The PDK used here is IHP SG13G2 with a modified .lib file: the timing, capacitance and power values were changed, while the .lef, .gds and wire RC files are unchanged. All results below are for the modified .lib, and differ from what the original PDK gives.

--- src/rtl/stv_sync_fifo_core_if.sv ---
`default_nettype none
// ============================================================================
// Module      : stv_sync_fifo_core_if
// Description : Ready/valid push and pop handshake bundle for the sync FIFO.
// Revision    : 1.0 - initial release
// ============================================================================
interface stv_sync_fifo_core_if #(
    parameter type data_t = logic [7:0]
);
    logic  din_valid;
    logic  din_ready;
    data_t din;
    logic  dout_valid;
    logic  dout_ready;
    data_t dout;

    // Producer/consumer environment side
    modport master (
        output din_valid, din, dout_ready,
        input  din_ready, dout_valid, dout
    );

    // FIFO side
    modport slave (
        input  din_valid, din, dout_ready,
        output din_ready, dout_valid, dout
    );
endinterface
`default_nettype wire

--- src/rtl/stv_sync_fifo_core.sv ---
`default_nettype none
// ============================================================================
// Module      : stv_sync_fifo_core
// Description : Single-clock ready/valid FIFO with optional empty bypass (FLOW)
//               and registered-style ready path (SKID). Define STV_ASSERT_EN to
//               compile in simulation-only protocol checks.
// Revision    : 1.0 - initial release
// ============================================================================
module stv_sync_fifo_core #(
    parameter type data_t   = logic [7:0],
    parameter int  DEPTH    = 8,
    parameter bit  FLOW     = 1'b0,
    parameter bit  SKID     = 1'b0,
    localparam int CNTWIDTH = $clog2(DEPTH + 1)
) (
    input  wire logic                clk,
    input  wire logic                arst_n,
    input  wire logic                clear,
    stv_sync_fifo_core_if.slave      bus,
    output logic                     empty,
    output logic                     full,
    output logic [CNTWIDTH-1:0]      count
);
    localparam int                  PTRWIDTH  = (DEPTH > 1) ? $clog2(DEPTH) : 1;
    localparam logic [PTRWIDTH-1:0] LAST_PTR  = PTRWIDTH'(DEPTH - 1);
    localparam logic [CNTWIDTH-1:0] DEPTH_CNT = CNTWIDTH'(DEPTH);

    data_t               mem [DEPTH];
    logic [PTRWIDTH-1:0] wr_ptr;
    logic [PTRWIDTH-1:0] rd_ptr;
    logic                push;
    logic                pop;
    logic                push_stored;
    logic                pop_stored;
    logic                bypass;
    data_t               head;

    function automatic logic [PTRWIDTH-1:0] next_ptr(input logic [PTRWIDTH-1:0] p);
        return (p == LAST_PTR) ? '0 : p + 1'b1;
    endfunction

    assign empty = (count == '0);
    assign full  = (count == DEPTH_CNT);
    assign head  = mem[rd_ptr];

    if (SKID) begin : g_skid
        assign bus.din_ready = !full;
    end else begin : g_noskid
        assign bus.din_ready = !full || bus.dout_ready;
    end

    // An empty FLOW FIFO presents din directly; a consumed word never touches storage.
    if (FLOW) begin : g_flow
        assign bypass         = empty && bus.dout_ready;
        assign bus.dout_valid = empty ? bus.din_valid : 1'b1;
        assign bus.dout       = empty ? bus.din : head;
    end else begin : g_noflow
        assign bypass         = 1'b0;
        assign bus.dout_valid = !empty;
        assign bus.dout       = head;
    end

    assign push        = bus.din_valid && bus.din_ready;
    assign pop         = bus.dout_valid && bus.dout_ready;
    assign push_stored = push && !bypass;
    assign pop_stored  = pop && !empty;

    always_ff @(posedge clk) begin
        if (!arst_n || clear) begin
            wr_ptr <= '0;
            rd_ptr <= '0;
            count  <= '0;
        end else begin
            if (push_stored) wr_ptr <= next_ptr(wr_ptr);
            if (pop_stored)  rd_ptr <= next_ptr(rd_ptr);
            case ({push_stored, pop_stored})
                2'b10:   count <= count + 1'b1;
                2'b01:   count <= count - 1'b1;
                default: count <= count;
            endcase
        end
    end

    always_ff @(posedge clk) begin
        if (arst_n && !clear && push_stored) mem[wr_ptr] <= bus.din;
    end

`ifdef STV_ASSERT_EN
    if (DEPTH < 1) begin : g_depth_check
        $fatal(1, "DEPTH must be >= 1");
    end

    a_valid_stable : assert property (@(posedge clk) disable iff (!arst_n)
        (bus.din_valid && !bus.din_ready && !clear) |=> bus.din_valid)
        else $fatal(1, "Valid unstable");

    a_data_stable : assert property (@(posedge clk) disable iff (!arst_n)
        (bus.din_valid && !bus.din_ready && !clear) |=> $stable(bus.din))
        else $fatal(1, "Data unstable");

    a_count_range : assert property (@(posedge clk) disable iff (!arst_n)
        count <= DEPTH_CNT)
        else $fatal(1, "count exceeds DEPTH");
`endif
endmodule
`default_nettype wire

--- src/flat_wrapper.sv ---
// flat-port wrapper written by rule: the top's interface ports become plain ports
module stv_sync_fifo_core_flat 
#(
    parameter type data_t   = logic [7:0],
    parameter int  DEPTH    = 8,
    parameter bit  FLOW     = 1'b0,
    parameter bit  SKID     = 1'b0,
    localparam int CNTWIDTH = $clog2(DEPTH + 1)
)
  (clk, arst_n, clear, empty, full, count, bus_din_valid, bus_din, bus_dout_ready, bus_din_ready, bus_dout_valid, bus_dout);
  stv_sync_fifo_core_if #(.data_t(data_t)) bus_i ();
  input  wire logic clk;
  input  wire logic arst_n;
  input  wire logic clear;
  output logic empty;
  output logic full;
  output logic [CNTWIDTH-1:0] count;
  input wire logic [$bits(bus_i.din_valid)-1:0] bus_din_valid;
  input wire logic [$bits(bus_i.din)-1:0] bus_din;
  input wire logic [$bits(bus_i.dout_ready)-1:0] bus_dout_ready;
  output wire logic [$bits(bus_i.din_ready)-1:0] bus_din_ready;
  output wire logic [$bits(bus_i.dout_valid)-1:0] bus_dout_valid;
  output wire logic [$bits(bus_i.dout)-1:0] bus_dout;
  assign bus_i.din_valid = bus_din_valid;
  assign bus_i.din = bus_din;
  assign bus_i.dout_ready = bus_dout_ready;
  assign bus_din_ready = bus_i.din_ready;
  assign bus_dout_valid = bus_i.dout_valid;
  assign bus_dout = bus_i.dout;
  stv_sync_fifo_core #(.data_t(data_t), .DEPTH(DEPTH), .FLOW(FLOW), .SKID(SKID)) u_core (.clk(clk), .arst_n(arst_n), .clear(clear), .bus(bus_i), .empty(empty), .full(full), .count(count));
endmodule
--- config.mk ---
export PLATFORM = ihp-sg13g2
export DESIGN_NAME = stv_sync_fifo_core_flat
export DESIGN_NICKNAME = d
export VERILOG_FILES = /design/src/rtl/stv_sync_fifo_core_if.sv /design/src/rtl/stv_sync_fifo_core.sv /design/src/flat_wrapper.sv
export SDC_FILE = /design/constraint.sdc
export NUM_CORES = 1
export LEC_CHECK = 0
export BUFFER_PORTS_ARGS = -buffer_cell sg13g2_buf_2
export CORE_MARGIN = 22
export CORE_UTILIZATION = 49
export CTS_CLUSTER_SIZE = 8
export DETAILED_ROUTE_END_ITERATION = 8
export LIB_FILES = /design/modified/sg13g2_stdcell_typ_1p20V_25C.lib
export PLACE_DENSITY = 0.69
export SLEW_MARGIN = 10
export SYNTH_ARGS = -nofsm -noshare
export SYNTH_HDL_FRONTEND = slang
export SYNTH_SLANG_ARGS = --single-unit
--- constraint.sdc ---
create_clock -name clk -period 1.3 [get_ports clk]
set_input_delay 0.26 -clock clk [delete_from_list [all_inputs] [get_ports clk]]
set_output_delay 0.26 -clock clk [all_outputs]
set_load 0.02 [all_outputs]
--- ihp-sg13g2_excerpts/config.mk ---
# Excerpt of ihp-sg13g2/config.mk
# The design's config.mk overrides what is set with ?=.
export DONT_USE_CELLS += \
sg13g2_lgcp_1 \
sg13g2_sighold \
sg13g2_slgcp_1 \
sg13g2_dfrbp_2
export IO_PLACER_V ?= Metal2
export IO_PLACER_H ?= Metal3
export CORE_MARGIN ?= 17.5
export PLACE_DENSITY ?= 0.65
export MIN_ROUTING_LAYER    ?= Metal2
export MAX_ROUTING_LAYER    ?= Metal5
--- ihp-sg13g2_excerpts/tech.lef ---
# Excerpt of ihp-sg13g2/lef/sg13g2_tech.lef
LAYER Metal2
  TYPE ROUTING ;
  DIRECTION VERTICAL ;
  PITCH 0.48 ;
  WIDTH 0.20 ;
END Metal2
LAYER Metal3
  TYPE ROUTING ;
  DIRECTION HORIZONTAL ;
  PITCH 0.42 ;
  WIDTH 0.20 ;
END Metal3
LAYER Metal4
  TYPE ROUTING ;
  DIRECTION VERTICAL ;
  PITCH 0.48 ;
  WIDTH 0.20 ;
END Metal4
LAYER Metal5
  TYPE ROUTING ;
  DIRECTION HORIZONTAL ;
  PITCH 0.42 ;
  WIDTH 0.20 ;
END Metal5
# Excerpt of ihp-sg13g2/lef/sg13g2_stdcell.lef
SITE CoreSite
  CLASS CORE ;
  SIZE 0.48 BY 3.78 ;
END CoreSite
--- ihp-sg13g2_excerpts/setRC.tcl ---
# Excerpt of ihp-sg13g2/setRC.tcl
# Resistance in kohm and capacitance in pF, per um of wire. Final timing uses extracted values instead.
set_layer_rc -layer Metal2 -resistance 2.53519E-03 -capacitance 1.69121E-04
set_layer_rc -layer Metal3 -resistance 1.54329E-03 -capacitance 1.82832E-04
set_layer_rc -layer Metal4 -resistance 6.31424E-04 -capacitance 1.66454E-04
set_layer_rc -layer Metal5 -resistance 6.84051E-04 -capacitance 8.57431E-05
set_wire_rc -signal -resistance 2.07259E-03 -capacitance 1.73072E-04
set_wire_rc -clock -resistance 2.48603E-03 -capacitance 1.44812E-04
--- ihp-sg13g2_excerpts/modified/cells.lib ---
/* modified .lib (not the original values) */
/* Excerpt of the modified library that the flow read. It holds, for a selection of cell families,
   the type with the most instances after synthesis of the first run. Some cells of the worst setup
   path after synthesis of the first run are included. Some of that path's arcs have their delay
   table, with only the index points near the path's slews and loads. Where several tables fit an
   arc's edges, the slowest sets its delay; tables that set no delay on this path are left out. The
   other tables are samples, cut to their first index points. Everything else is left out. */
/* /design/modified/sg13g2_stdcell_typ_1p20V_25C.lib (modified) */
library (sg13g2_stdcell_typ_1p20V_25C) {
  delay_model : table_lookup;
  capacitive_load_unit (1,pf);
  leakage_power_unit : "1pW";
  time_unit : "1ns";
  voltage_unit : "1V";
  nom_voltage : 1.2;
  power_lut_template (POWER_7x7ds1) {
    variable_1 : input_transition_time;
    variable_2 : total_output_net_capacitance;
  }
  lu_table_template (TIMING_DELAY_7x7ds1) {
    variable_1 : input_net_transition;
    variable_2 : total_output_net_capacitance;
  }
  power_lut_template (passive_POWER_7x1ds1) {
    variable_1 : input_transition_time;
  }
  cell (sg13g2_a21oi_1) {
    area : 9.072;
    cell_leakage_power : 124.78;
    pin (Y) {
      direction : "output";
      function : "!((A1*A2)+B1)";
      timing () {
        related_pin : "B1";
        timing_sense : negative_unate;
        timing_type : combinational;
        when : "(A1 * !A2)";
        cell_fall (TIMING_DELAY_7x7ds1) {
          index_1 ("0.0966, 0.174");
          index_2 ("0.001, 0.0234");
          values ( \
            "0.0405246, 0.110881", \
            "0.051191, 0.142617" \
          );
        }
      }
    }
    pin (A1) {
      direction : "input";
      capacitance : 0.00331531;
    }
    pin (A2) {
      direction : "input";
      capacitance : 0.00335444;
    }
    pin (B1) {
      direction : "input";
      capacitance : 0.00316612;
    }
  }
  cell (sg13g2_and2_1) {
    area : 9.072;
    cell_leakage_power : 167.884;
    pin (X) {
      direction : "output";
      function : "(A*B)";
      timing () {
        related_pin : "A";
        timing_sense : positive_unate;
        timing_type : combinational;
        cell_rise (TIMING_DELAY_7x7ds1) {
          index_1 ("0.0186, 0.0966, 0.174");
          index_2 ("0.001, 0.0234, 0.039");
          values ( \
            "0.0623196, 0.126977, 0.168058", \
            "0.092578, 0.15815, 0.19916", \
            "0.112434, 0.178783, 0.220005" \
          );
        }
      }
    }
    pin (A) {
      direction : "input";
      capacitance : 0.00350873;
    }
    pin (B) {
      direction : "input";
      capacitance : 0.00349985;
    }
  }
  cell (sg13g2_buf_1) {
    area : 7.2576;
    cell_leakage_power : 143.412;
    pin (X) {
      direction : "output";
      function : "A";
      timing () {
        related_pin : "A";
        timing_sense : positive_unate;
        timing_type : combinational;
        cell_rise (TIMING_DELAY_7x7ds1) {
          index_1 ("0.0186, 0.0966");
          index_2 ("0.001, 0.0234, 0.039");
          values ( \
            "0.0467188, 0.108396, 0.149358", \
            "0.0779958, 0.140274, 0.181302" \
          );
        }
      }
      internal_power () {
        related_pin : "A";
        rise_power (POWER_7x7ds1) {
          index_1 ("0.0186, 0.0966");
          index_2 ("0.001, 0.0234, 0.039");
          values ( \
            "0.00280007, 0.00300097, 0.00299581", \
            "0.00266709, 0.00283176, 0.0028694" \
          );
        }
      }
    }
    pin (A) {
      direction : "input";
      capacitance : 0.00221812;
    }
  }
  cell (sg13g2_dfrbpq_1) {
    area : 48.9888;
    cell_leakage_power : 515.621;
    pin (Q) {
      direction : "output";
      function : "IQ";
      timing () {
        related_pin : "CLK";
        timing_sense : non_unate;
        timing_type : rising_edge;
        cell_rise (TIMING_DELAY_7x7ds1) {
          index_1 ("0.0186, 0.0966");
          index_2 ("0.039, 0.0648");
          values ( \
            "0.349631, 0.444499", \
            "0.400137, 0.494533" \
          );
        }
      }
    }
    pin (CLK) {
      direction : "input";
      capacitance : 0.00276968;
      internal_power () {
        rise_power (passive_POWER_7x1ds1) {
          index_1 ("0.0186, 0.0966, 0.174");
          values ( \
            "0.00596527, 0.00575667, 0.00577093" \
          );
        }
      }
    }
    pin (D) {
      direction : "input";
      capacitance : 0.00141962;
    }
    pin (RESET_B) {
      direction : "input";
      capacitance : 0.00508666;
    }
    ff (IQ,IQN) {
      clear : "RESET_B'";
      clocked_on : "CLK";
      next_state : "D";
    }
  }
  cell (sg13g2_inv_1) {
    area : 5.4432;
    cell_leakage_power : 93.2447;
    pin (Y) {
      direction : "output";
      function : "!(A)";
      timing () {
        related_pin : "A";
        timing_sense : negative_unate;
        timing_type : combinational;
        cell_rise (TIMING_DELAY_7x7ds1) {
          index_1 ("0.0186, 0.0966, 0.174");
          index_2 ("0.001, 0.0234, 0.039");
          values ( \
            "0.0226212, 0.0933866, 0.140951", \
            "0.0438167, 0.140117, 0.189576", \
            "0.0544052, 0.177133, 0.232361" \
          );
        }
      }
    }
    pin (A) {
      direction : "input";
      capacitance : 0.00358431;
    }
  }
  cell (sg13g2_mux2_1) {
    area : 18.144;
    cell_leakage_power : 339.948;
    pin (X) {
      direction : "output";
      function : "(!S*A0)+(S*A1)";
      timing () {
        related_pin : "A0";
        timing_sense : positive_unate;
        timing_type : combinational;
        cell_rise (TIMING_DELAY_7x7ds1) {
          index_1 ("0.0186, 0.0966, 0.174");
          index_2 ("0.001, 0.0234");
          values ( \
            "0.0590995, 0.111927", \
            "0.0856657, 0.138743", \
            "0.103744, 0.157489" \
          );
        }
      }
      internal_power () {
        related_pin : "S";
        rise_power (POWER_7x7ds1) {
          index_1 ("0.0186, 0.0966");
          index_2 ("0.001, 0.0234");
          values ( \
            "0.00662604, 0.00690388", \
            "0.00655936, 0.00682311" \
          );
        }
      }
    }
    pin (A0) {
      direction : "input";
      capacitance : 0.00316983;
    }
    pin (A1) {
      direction : "input";
      capacitance : 0.00328846;
    }
    pin (S) {
      direction : "input";
      capacitance : 0.00575735;
    }
  }
  cell (sg13g2_nand2_1) {
    area : 7.2576;
    cell_leakage_power : 61.7467;
    pin (Y) {
      direction : "output";
      function : "!(A*B)";
    }
    pin (A) {
      direction : "input";
      capacitance : 0.00317452;
    }
    pin (B) {
      direction : "input";
      capacitance : 0.00327593;
    }
  }
  cell (sg13g2_nand3b_1) {
    area : 12.7008;
    pin (Y) {
      direction : "output";
      function : "!(!A_N*B*C)";
      timing () {
        related_pin : "C";
        timing_sense : negative_unate;
        timing_type : combinational;
        cell_fall (TIMING_DELAY_7x7ds1) {
          index_1 ("0.174, 0.3294");
          index_2 ("0.001, 0.0234, 0.039");
          values ( \
            "0.135567, 0.336527, 0.462791", \
            "0.166585, 0.396174, 0.529606" \
          );
        }
      }
    }
    pin (A_N) {
      direction : "input";
      capacitance : 0.00244482;
    }
    pin (B) {
      direction : "input";
      capacitance : 0.0032704;
    }
    pin (C) {
      direction : "input";
      capacitance : 0.00328882;
    }
  }
  cell (sg13g2_nor2_1) {
    area : 7.2576;
    cell_leakage_power : 101.996;
    pin (Y) {
      direction : "output";
      function : "!(A+B)";
      timing () {
        related_pin : "A";
        timing_sense : negative_unate;
        timing_type : combinational;
        cell_rise (TIMING_DELAY_7x7ds1) {
          index_1 ("0.0186, 0.0966");
          index_2 ("0.001, 0.0234, 0.039");
          values ( \
            "0.0335583, 0.138334, 0.210157", \
            "0.0524885, 0.163232, 0.235297" \
          );
        }
      }
    }
    pin (A) {
      direction : "input";
      capacitance : 0.00301027;
    }
    pin (B) {
      direction : "input";
      capacitance : 0.00288987;
    }
  }
  cell (sg13g2_o21ai_1) {
    area : 9.072;
    cell_leakage_power : 129.173;
    pin (Y) {
      direction : "output";
      function : "!((A1+A2)*B1)";
      timing () {
        related_pin : "A2";
        timing_sense : negative_unate;
        timing_type : combinational;
        cell_rise (TIMING_DELAY_7x7ds1) {
          index_1 ("0.0186, 0.0966, 0.174");
          index_2 ("0.001, 0.0234");
          values ( \
            "0.0725199, 0.268291", \
            "0.108993, 0.31247", \
            "0.134592, 0.355626" \
          );
        }
      }
    }
    pin (A1) {
      direction : "input";
      capacitance : 0.00475389;
    }
    pin (A2) {
      direction : "input";
      capacitance : 0.00471025;
    }
    pin (B1) {
      direction : "input";
      capacitance : 0.00452558;
    }
  }
  cell (sg13g2_or4_2) {
    area : 16.3296;
    cell_leakage_power : 117.359;
    pin (X) {
      direction : "output";
      function : "(A+B+C+D)";
      timing () {
        related_pin : "A";
        timing_sense : positive_unate;
        timing_type : combinational;
        cell_rise (TIMING_DELAY_7x7ds1) {
          index_1 ("0.0186, 0.0966");
          index_2 ("0.001, 0.0468, 0.078");
          values ( \
            "0.0971436, 0.191671, 0.247116", \
            "0.153874, 0.248714, 0.304113" \
          );
        }
      }
    }
    pin (A) {
      direction : "input";
      capacitance : 0.00377484;
    }
    pin (B) {
      direction : "input";
      capacitance : 0.00366784;
    }
    pin (C) {
      direction : "input";
      capacitance : 0.00362134;
    }
    pin (D) {
      direction : "input";
      capacitance : 0.00349575;
    }
  }
  cell (sg13g2_tiehi) {
    area : 7.2576;
    cell_leakage_power : 61.5501;
    pin (L_HI) {
      direction : "output";
      function : "1";
    }
  }
  cell (sg13g2_xnor2_1) {
    area : 14.5152;
    pin (Y) {
      direction : "output";
      function : "!(A^B)";
      timing () {
        related_pin : "B";
        timing_sense : positive_unate;
        timing_type : combinational;
        when : "A";
        cell_fall (TIMING_DELAY_7x7ds1) {
          index_1 ("0.0966, 0.174, 0.3294");
          index_2 ("0.001, 0.0234");
          values ( \
            "0.141383, 0.268765", \
            "0.169657, 0.298612", \
            "0.210195, 0.342739" \
          );
        }
      }
    }
    pin (A) {
      direction : "input";
      capacitance : 0.00725211;
    }
    pin (B) {
      direction : "input";
      capacitance : 0.00656392;
    }
  }
  cell (sg13g2_xor2_1) {
    area : 14.5152;
    cell_leakage_power : 208.843;
    pin (X) {
      direction : "output";
      function : "(A^B)";
    }
    pin (A) {
      direction : "input";
      capacitance : 0.0074114;
    }
    pin (B) {
      direction : "input";
      capacitance : 0.00662494;
    }
  }
}
# results with the modified .lib
---- Cells and area after synthesis of the first run, for the excerpt's cell types ----
cells by type
  cell                           count  area (um^2)
  dfrbpq_1                       77     3,772.1
  mux2_1                         72     1,306.4
  buf_1                          13     94.3
  nor2_1                         8      58.1
  nand2_1                        6      43.5
  inv_1                          6      32.7
  and2_1                         5      45.4
  o21ai_1                        5      45.4
  xor2_1                         4      58.1
  a21oi_1                        4      36.3
  xnor2_1                        3      43.5
  nand3b_1                       2      25.4
  or4_2                          1      16.3
  tiehi                          1      7.3
  types not in the excerpt (19)  53     1,068.7
  total                          260    6,653.4

---- Slew, load and delay along the worst setup path after synthesis of the first run ----
Ideal clock, no wire load.
start of the path
  kind .................................... register to register
  launch clock arrival .................... 0.0000 ns
arcs
  cell      timing arc  edge in and out  input transition (ns)  load capacitance (pF)  cell delay (ns)  arrival at the output (ns)
  dfrbpq_1  CLK->Q      rise->rise       0.0000                 0.0478                 0.3701           0.3701
  nand3b_1  C->Y        rise->fall       0.2653                 0.0209                 0.3473           0.7174
  xnor2_1   B->Y        fall->fall       0.2816                 0.0044                 0.2180           0.9354
  o21ai_1   A2->Y       fall->rise       0.0910                 0.0032                 0.1267           1.0621
  a21oi_1   B1->Y       rise->fall       0.0978                 0.0014                 0.0420           1.1041
end of the path
  data arrival time ....................... 1.1041 ns
  data required time ...................... 1.1326 ns
  slack ................................... 0.0284 ns

# results with the modified .lib
==> impl_metrics.py, run 1 <==
metrics = {
    "timing": {
        "worst_pin_slew_ps": 320,
        "slew_viol_final": 0,
        "max_slew_margin_pct": 87.2,
        "finalClockSkew_ps": 4.82,
        "setup_slack_ps": -39.6,
        "max_freq_ghz": 0.746,
        "rsz0062_at_grt": "true",
        "fin_crit_ps": 1340,
        "drv_fanout": 1,
        "fin_crit_sh_pct": 103,
        "hold_viol": 0,
        "finalSetupViolCount": 8,
        "hold-worst-slack_ps": 181,
    },
    "final_layout": {
        "fin_nets": 409,
        "multi_input_area_um2": 2610,
        "register_area_um2": 3780,
        "synthToLayoutAreaGrowth_pct": 22.1,
        "antenna_cells": 0,
        "stdcell_count": 397,
        "design_area_um2": 8130,
        "layout.cells.most_common_list": "77 x tiehi, 73 x dfrbpq_1, 72 x mux2_1",
        "drive_gt1_share_pct": 19.4,
        "nFillCells": 644,
        "layout_commonest_cell": "tiehi",
        "final_core_util_pct": 61.7,
    },
    "run": {
        "maxCapViolCount": 0,
    },
    "synthesis": {
        "synth.top_cell.area_share_pct": 56.7,
        "yosys_register_bits": 77,
        "ys_top_cells_by_area": "dfrbpq_1 57%, mux2_1 20%, mux4_1 9.2%, buf_1 1.4%, buf_2 0.95%",
        "synthFlopType": "dfrbpq_1",
        "syn_avg_cell_area_um2": 25.6,
        "synthesis.area_um2": 6650,
        "synth_top_area_cell": "dfrbpq_1",
        "yosysSeqAreaShare_pct": 56.7,
        "postSynthCellCount": 260,
        "yosysWarnings": 1,
        "synth_cell_types": 33,
    },
    "pwr": {
        "p_per_area_nw_per_um2": 406,
        "p_leak_nw": 401,
        "total_power_mw": 3.30,
        "ir_worst_vdd_mv": 15.3,
    },
    "drt": {
        "dr.pass1.iters": 4,
        "finalWirelength_mm": 10.2,
        "ant_nets": 0,
        "wl_per_cell_um": 25.7,
        "viasPerCell": 5.51,
        "drc_errors": 0,
        "num_vias": 2188,
        "drt_iter0_drc": 85,
    },
    "setup_path": {
        "path_class": "reg -> out",
        "end_kind": "primary output",
        "critPathLaunchType": "flip-flop",
        "crit_path_top_delay_cell": "dfrbpq_2",
        "worstPathMaxFanout": 8,
        "crit_required_ps": 1040,
        "critPathArrivalTime_ps": 1080,
        "path_cells": "buf_8 > mux4_1 > mux2_1 > buf_8",
        "path_buf_inv": 2,
        "critPathMaxStageDelay_ps": 270,
        "crit_family": "multiplexers",
        "cpMostUsedCell": "buf_8",
    },
    "place": {
        "place.gp.congestion": 0.490,
        "dp_hpwl_mm": 7.46,
        "port_buffers": 28,
        "placed_area_um2": 7480,
        "dp.cells": 370,
    },
    "grt": {
        "grt_overflow_total": 0,
        "antenna_found_initial": 0,
        "grt_pass1_vias": 2358,
        "grt_pass1_wl_mm": 16.1,
        "grt_usage_pct": 5.76,
        "grt_max_degree": 17,
    },
    "run_status": {
        "status": "complete, but fails checks",
        "violations": "max-fanout violations, negative setup slack",
    },
    "cts": {
        "hold_buffers": 0,
        "cts-buffers-inserted": 17,
        "cts_tree": "done",
        "clockBufferDepth": 2,
        "htreeDepth": 4,
        "clk_pin_slew_ps": 30,
        "clock_latency_ps": 310,
        "cts_sinks": 77,
        "root_buffer": "buf_4",
    },
    "die": {
        "die_x_um": 161,
        "die_h_um": 161,
        "num_io_pins": 29,
        "initial_core_util_pct": 50.5,
        "design.core.area_um2": 13200,
        "die_area_um2": 25800,
        "std_cell_rows": 30,
        "tap_cells": 0,
    },
    "min_path": {
        "hold_path.class": "in -> reg",
    },
}
state kept, by name, summed over array words and instances, names as in the netlist, named ones only:
| register | flops |
|---|---|
| u_core.mem | 64 |
| u_core.wr_ptr | 3 |
| u_core.count | 4 |
| u_core.rd_ptr | 3 |
through the flow:
| step | setup TNS (ps) | setup slack, ps |
|---|---|---|
| 2_1_floorplan | 0 | 28.4 |
| 3_3_place_gp | -174 | -36.2 |
| 3_5_place_dp | 0 | 5.32 |
| 4_1_cts | -320 | -58.5 |
| 5_1_grt | -754 | -102 |
| 6_report | -108 | -39.6 |
power breakdown:
part           internal, mW  total [mW]  switching (mW)
logic                 0.167       0.349           0.181
registers              1.83        1.88          0.0499
clock network         0.474        1.07           0.596
routing by layer:
layer	vias to the layer above	wire length, µm	track usage, %
Metal2	958	5610	14.7
Metal3	18	4490	9.02
Metal1	1212	-	-
Metal4	0	99	0
Metal5	-	0	0
cells in the mapped netlist (all sizes together), types with 2 or more instances:
master / n
nand2: 9
xor2: 4
mux4: 16
a221oi: 2
nor2b: 3
nor3: 4
nor2: 8
o21ai: 5
mux2: 72
buf: 23
or4: 2
a21oi: 6
dfrbpq: 77
nand2b: 4
xnor2: 3
nand3b: 2
and2: 5
nand4: 3
inv: 6
cells by family (layout without fill, tap and decap cells):
logic type	count (synthesis)	count (layout)	synth area share (%)
flops	77	77	56.7
buf+inv	29	90	4.12
xor+xnor	7	7	1.53
mux	88	88	28.8
compound gates	14	14	2.29
simple gates	44	44	6.46
other cells	1	77	0.109
final cells by class:
class | count | area share [%]
Clock buffer | 20 | 5.16
Multi-Input combinational cell | 153 | 32.1
Tie cell | 77 | 6.88
Inverter | 6 | 0.402
Sequential cell | 77 | 46.5
Timing Repair Buffer | 64 | 8.98
final timing paths:
check | start | end | slack (ps) | cells after the start
hold reg to reg | u_core.mem[0][5] | u_core.mem[0][5] | 360 | 1
setup / recovery | flip-flop | bus_dout[3] | -40 | 4
hold / removal | bus_din[5] | u_core.mem[1][5] | 180 | 2
setup reg to reg | u_core.count[0] | u_core.mem[6][1] | 60 | 8
repair_timing:
action	in CTS	in global routing
pin swaps	1	5
setup buffers	3	4
endpoints found under the setup margin	10	21
gates resized for setup	16	5
endpoints found under the hold margin	0	0
Power figures use the tool's default switching activity.
==> inputs of run 2 (changes only) <==
--- a/config.mk
+++ b/config.mk
@@ -6,6 +6,7 @@
 export NUM_CORES = 1
 export LEC_CHECK = 0
 export BUFFER_PORTS_ARGS = -buffer_cell sg13g2_buf_2
+export CAP_MARGIN = 30
 export CORE_MARGIN = 22
 export CORE_UTILIZATION = 49
 export CTS_CLUSTER_SIZE = 8
@@ -16,3 +17,4 @@
 export SYNTH_ARGS = -nofsm -noshare
 export SYNTH_HDL_FRONTEND = slang
 export SYNTH_SLANG_ARGS = --single-unit
+export TNS_END_PERCENT = 30
# results with the modified .lib
==> impl_metrics.py, run 2 (synthesis results as in run 1) <==
metrics = {
    "run_status": {
        "status": "complete, but fails checks",
        "violations": "max-fanout violations, negative setup slack",
    },
    "setup_path": {
        "reg2reg_depth": 7,
        "crit_required_ps": 1040,
        "end_kind": "primary output",
        "r2r_end": "u_core.mem[3][5]",
        "critPathArrivalTime_ps": 1080,
        "worstPathMaxFanout": 8,
        "rrSetupSlack_ps": 100,
        "cpMostUsedCell": "buf_8",
        "path_cells": "buf_8 > mux4_1 > mux2_1 > buf_8",
        "critPathMaxStageDelay_ps": 270,
        "crit_path_top_delay_cell": "dfrbpq_2",
        "worstReg2RegStart": "u_core.count[2]",
        "critPathLaunchType": "flip-flop",
        "path_class": "reg -> out",
    },
    "timing": {
        "finalClockSkew_ps": 4.92,
        "hold-worst-slack_ps": 179,
        "drv_fanout": 1,
        "slew_viol_final": 0,
        "max_freq_ghz": 0.748,
        "setup_tns_ps": -99.8,
        "finalSetupViolCount": 9,
        "fin_crit_ps": 1340,
        "fin_crit_sh_pct": 103,
        "max_slew_margin_pct": 87.2,
        "setup_slack_ps": -37.4,
        "worst_pin_slew_ps": 320,
        "rsz0062_at_grt": "true",
        "hold_viol": 0,
    },
    "pwr": {
        "p_leak_nw": 403,
        "ir_worst_vdd_mv": 14.5,
        "p_per_area_nw_per_um2": 408,
    },
    "drt": {
        "drt_iter0_drc": 103,
        "wl_per_cell_um": 25.9,
        "finalWirelength_mm": 10.1,
        "wl_metal3_mm": 4.44,
        "num_vias": 2164,
        "wl_metal2_mm": 5.63,
        "viasPerCell": 5.52,
        "wl_metal4_um": 77,
        "dr.pass1.iters": 4,
        "drc_errors": 0,
        "ant_nets": 0,
    },
    "final_layout": {
        "final_core_util_pct": 61.2,
        "fin_nets": 404,
        "layout.cells.most_common_list": "77 x tiehi, 72 x mux2_1, 72 x dfrbpq_1",
        "top_regs": "u_core.mem: 64 flops, u_core.count: 4 flops",
        "antenna_cells": 0,
        "synthToLayoutAreaGrowth_pct": 21.2,
        "largest_reg_flops": 64,
        "drive_gt1_share_pct": 18.6,
        "layout_commonest_cell": "tiehi",
        "design_area_um2": 8070,
        "top_register": "u_core.mem",
    },
    "die": {
        "design.core.area_um2": 13200,
        "die_area_um2": 25800,
        "die_h_um": 161,
        "die_x_um": 161,
        "initial_core_util_pct": 50.5,
        "tap_cells": 0,
        "num_io_pins": 29,
        "std_cell_rows": 30,
    },
    "grt": {
        "antenna_found_initial": 0,
        "grt_overflow_total": 0,
        "grt_pass1_vias": 2343,
        "grt_usage_pct": 5.73,
        "grt_max_degree": 17,
        "grt_pass1_wl_mm": 16.0,
    },
    "place": {
        "port_buffers": 28,
        "dp_hpwl_mm": 7.46,
        "placed_area_um2": 7480,
        "place.gp.congestion": 0.490,
    },
    "cts": {
        "cts_tree": "done",
        "clock_latency_ps": 310,
        "clk_pin_slew_ps": 30,
        "cts-buffers-inserted": 17,
        "root_buffer": "buf_4",
        "htreeDepth": 4,
        "clockBufferDepth": 2,
        "hold_buffers": 0,
        "cts_sinks": 77,
    },
    "min_path": {
        "min_path_cells": 2,
        "hold_path.class": "in -> reg",
        "hp-start": "bus_din[0]",
        "min_to": "u_core.mem[4][0]",
    },
    "run": {
        "maxCapViolCount": 0,
    },
}
run 2: worst max path at each step:
stage / start / endpoint / cells past startpoint
after floorplan: u_core.count[0] / u_core.count[2] / 4
after global placement: bus_din_valid / u_core.mem[6][7] / 6
after detailed placement: bus_din_valid / u_core.mem[6][4] / 6
after CTS: flip-flop / bus_dout[1] / 4
after global routing: flip-flop / bus_dout[3] / 4
final: flip-flop / bus_dout[3] / 4
run 2: per-layer routing:
| metal | vias to the layer above | GRT usage (%) | share of wire [%] |
|---|---|---|---|
| Metal5 | - | 0 | 0 |
| Metal3 | 10 | 8.98 | 44 |
| Metal4 | 0 | 0 | 0.76 |
| Metal2 | 954 | 14.6 | 55 |
| Metal1 | 1200 | - | - |
run 2: cell type report:
class / count / area (µm²)
inverters: 6 / 34.5
fillers: 648 / 5110
clock buffers: 20 / 419
flip-flops and latches: 77 / 3780
multi-input cells: 153 / 2600
tie cells: 77 / 559
repair buffers: 59 / 671
run 2: worst max-delay path, delay by kind of cell, from the launching register on:
| family | cells | cell delay (ps) |
|---|---|---|
| multiplexers | 2 | 310 |
| flip-flops | 1 | 270 |
| buffers and inverters | 2 | 200 |
run 2: repair_timing:
item,4_1_cts,5_1_grt
endpoints found under the setup margin,10,19
pin swaps,1,4
gates cloned,0,0
gates resized for setup,13,5
setup buffers,1,1
run 2: report_power, final:
group | internal [mW] | total, mW | switching [mW]
combinational | 0.167 | 0.347 | 0.180
sequential | 1.83 | 1.88 | 0.0499
clock | 0.474 | 1.07 | 0.595
run 2: stage by stage:
step / instances / total power, mW / setup slack, ps
after CTS: 391 / 3.34 / -58.5
final: 392 / 3.29 / -37.4
after floorplan: 336 / 2.12 / 28.4
after detailed placement: 370 / 2.20 / 5.32
after global routing: 392 / 3.48 / -102
after global placement: 370 / 2.19 / -36.2
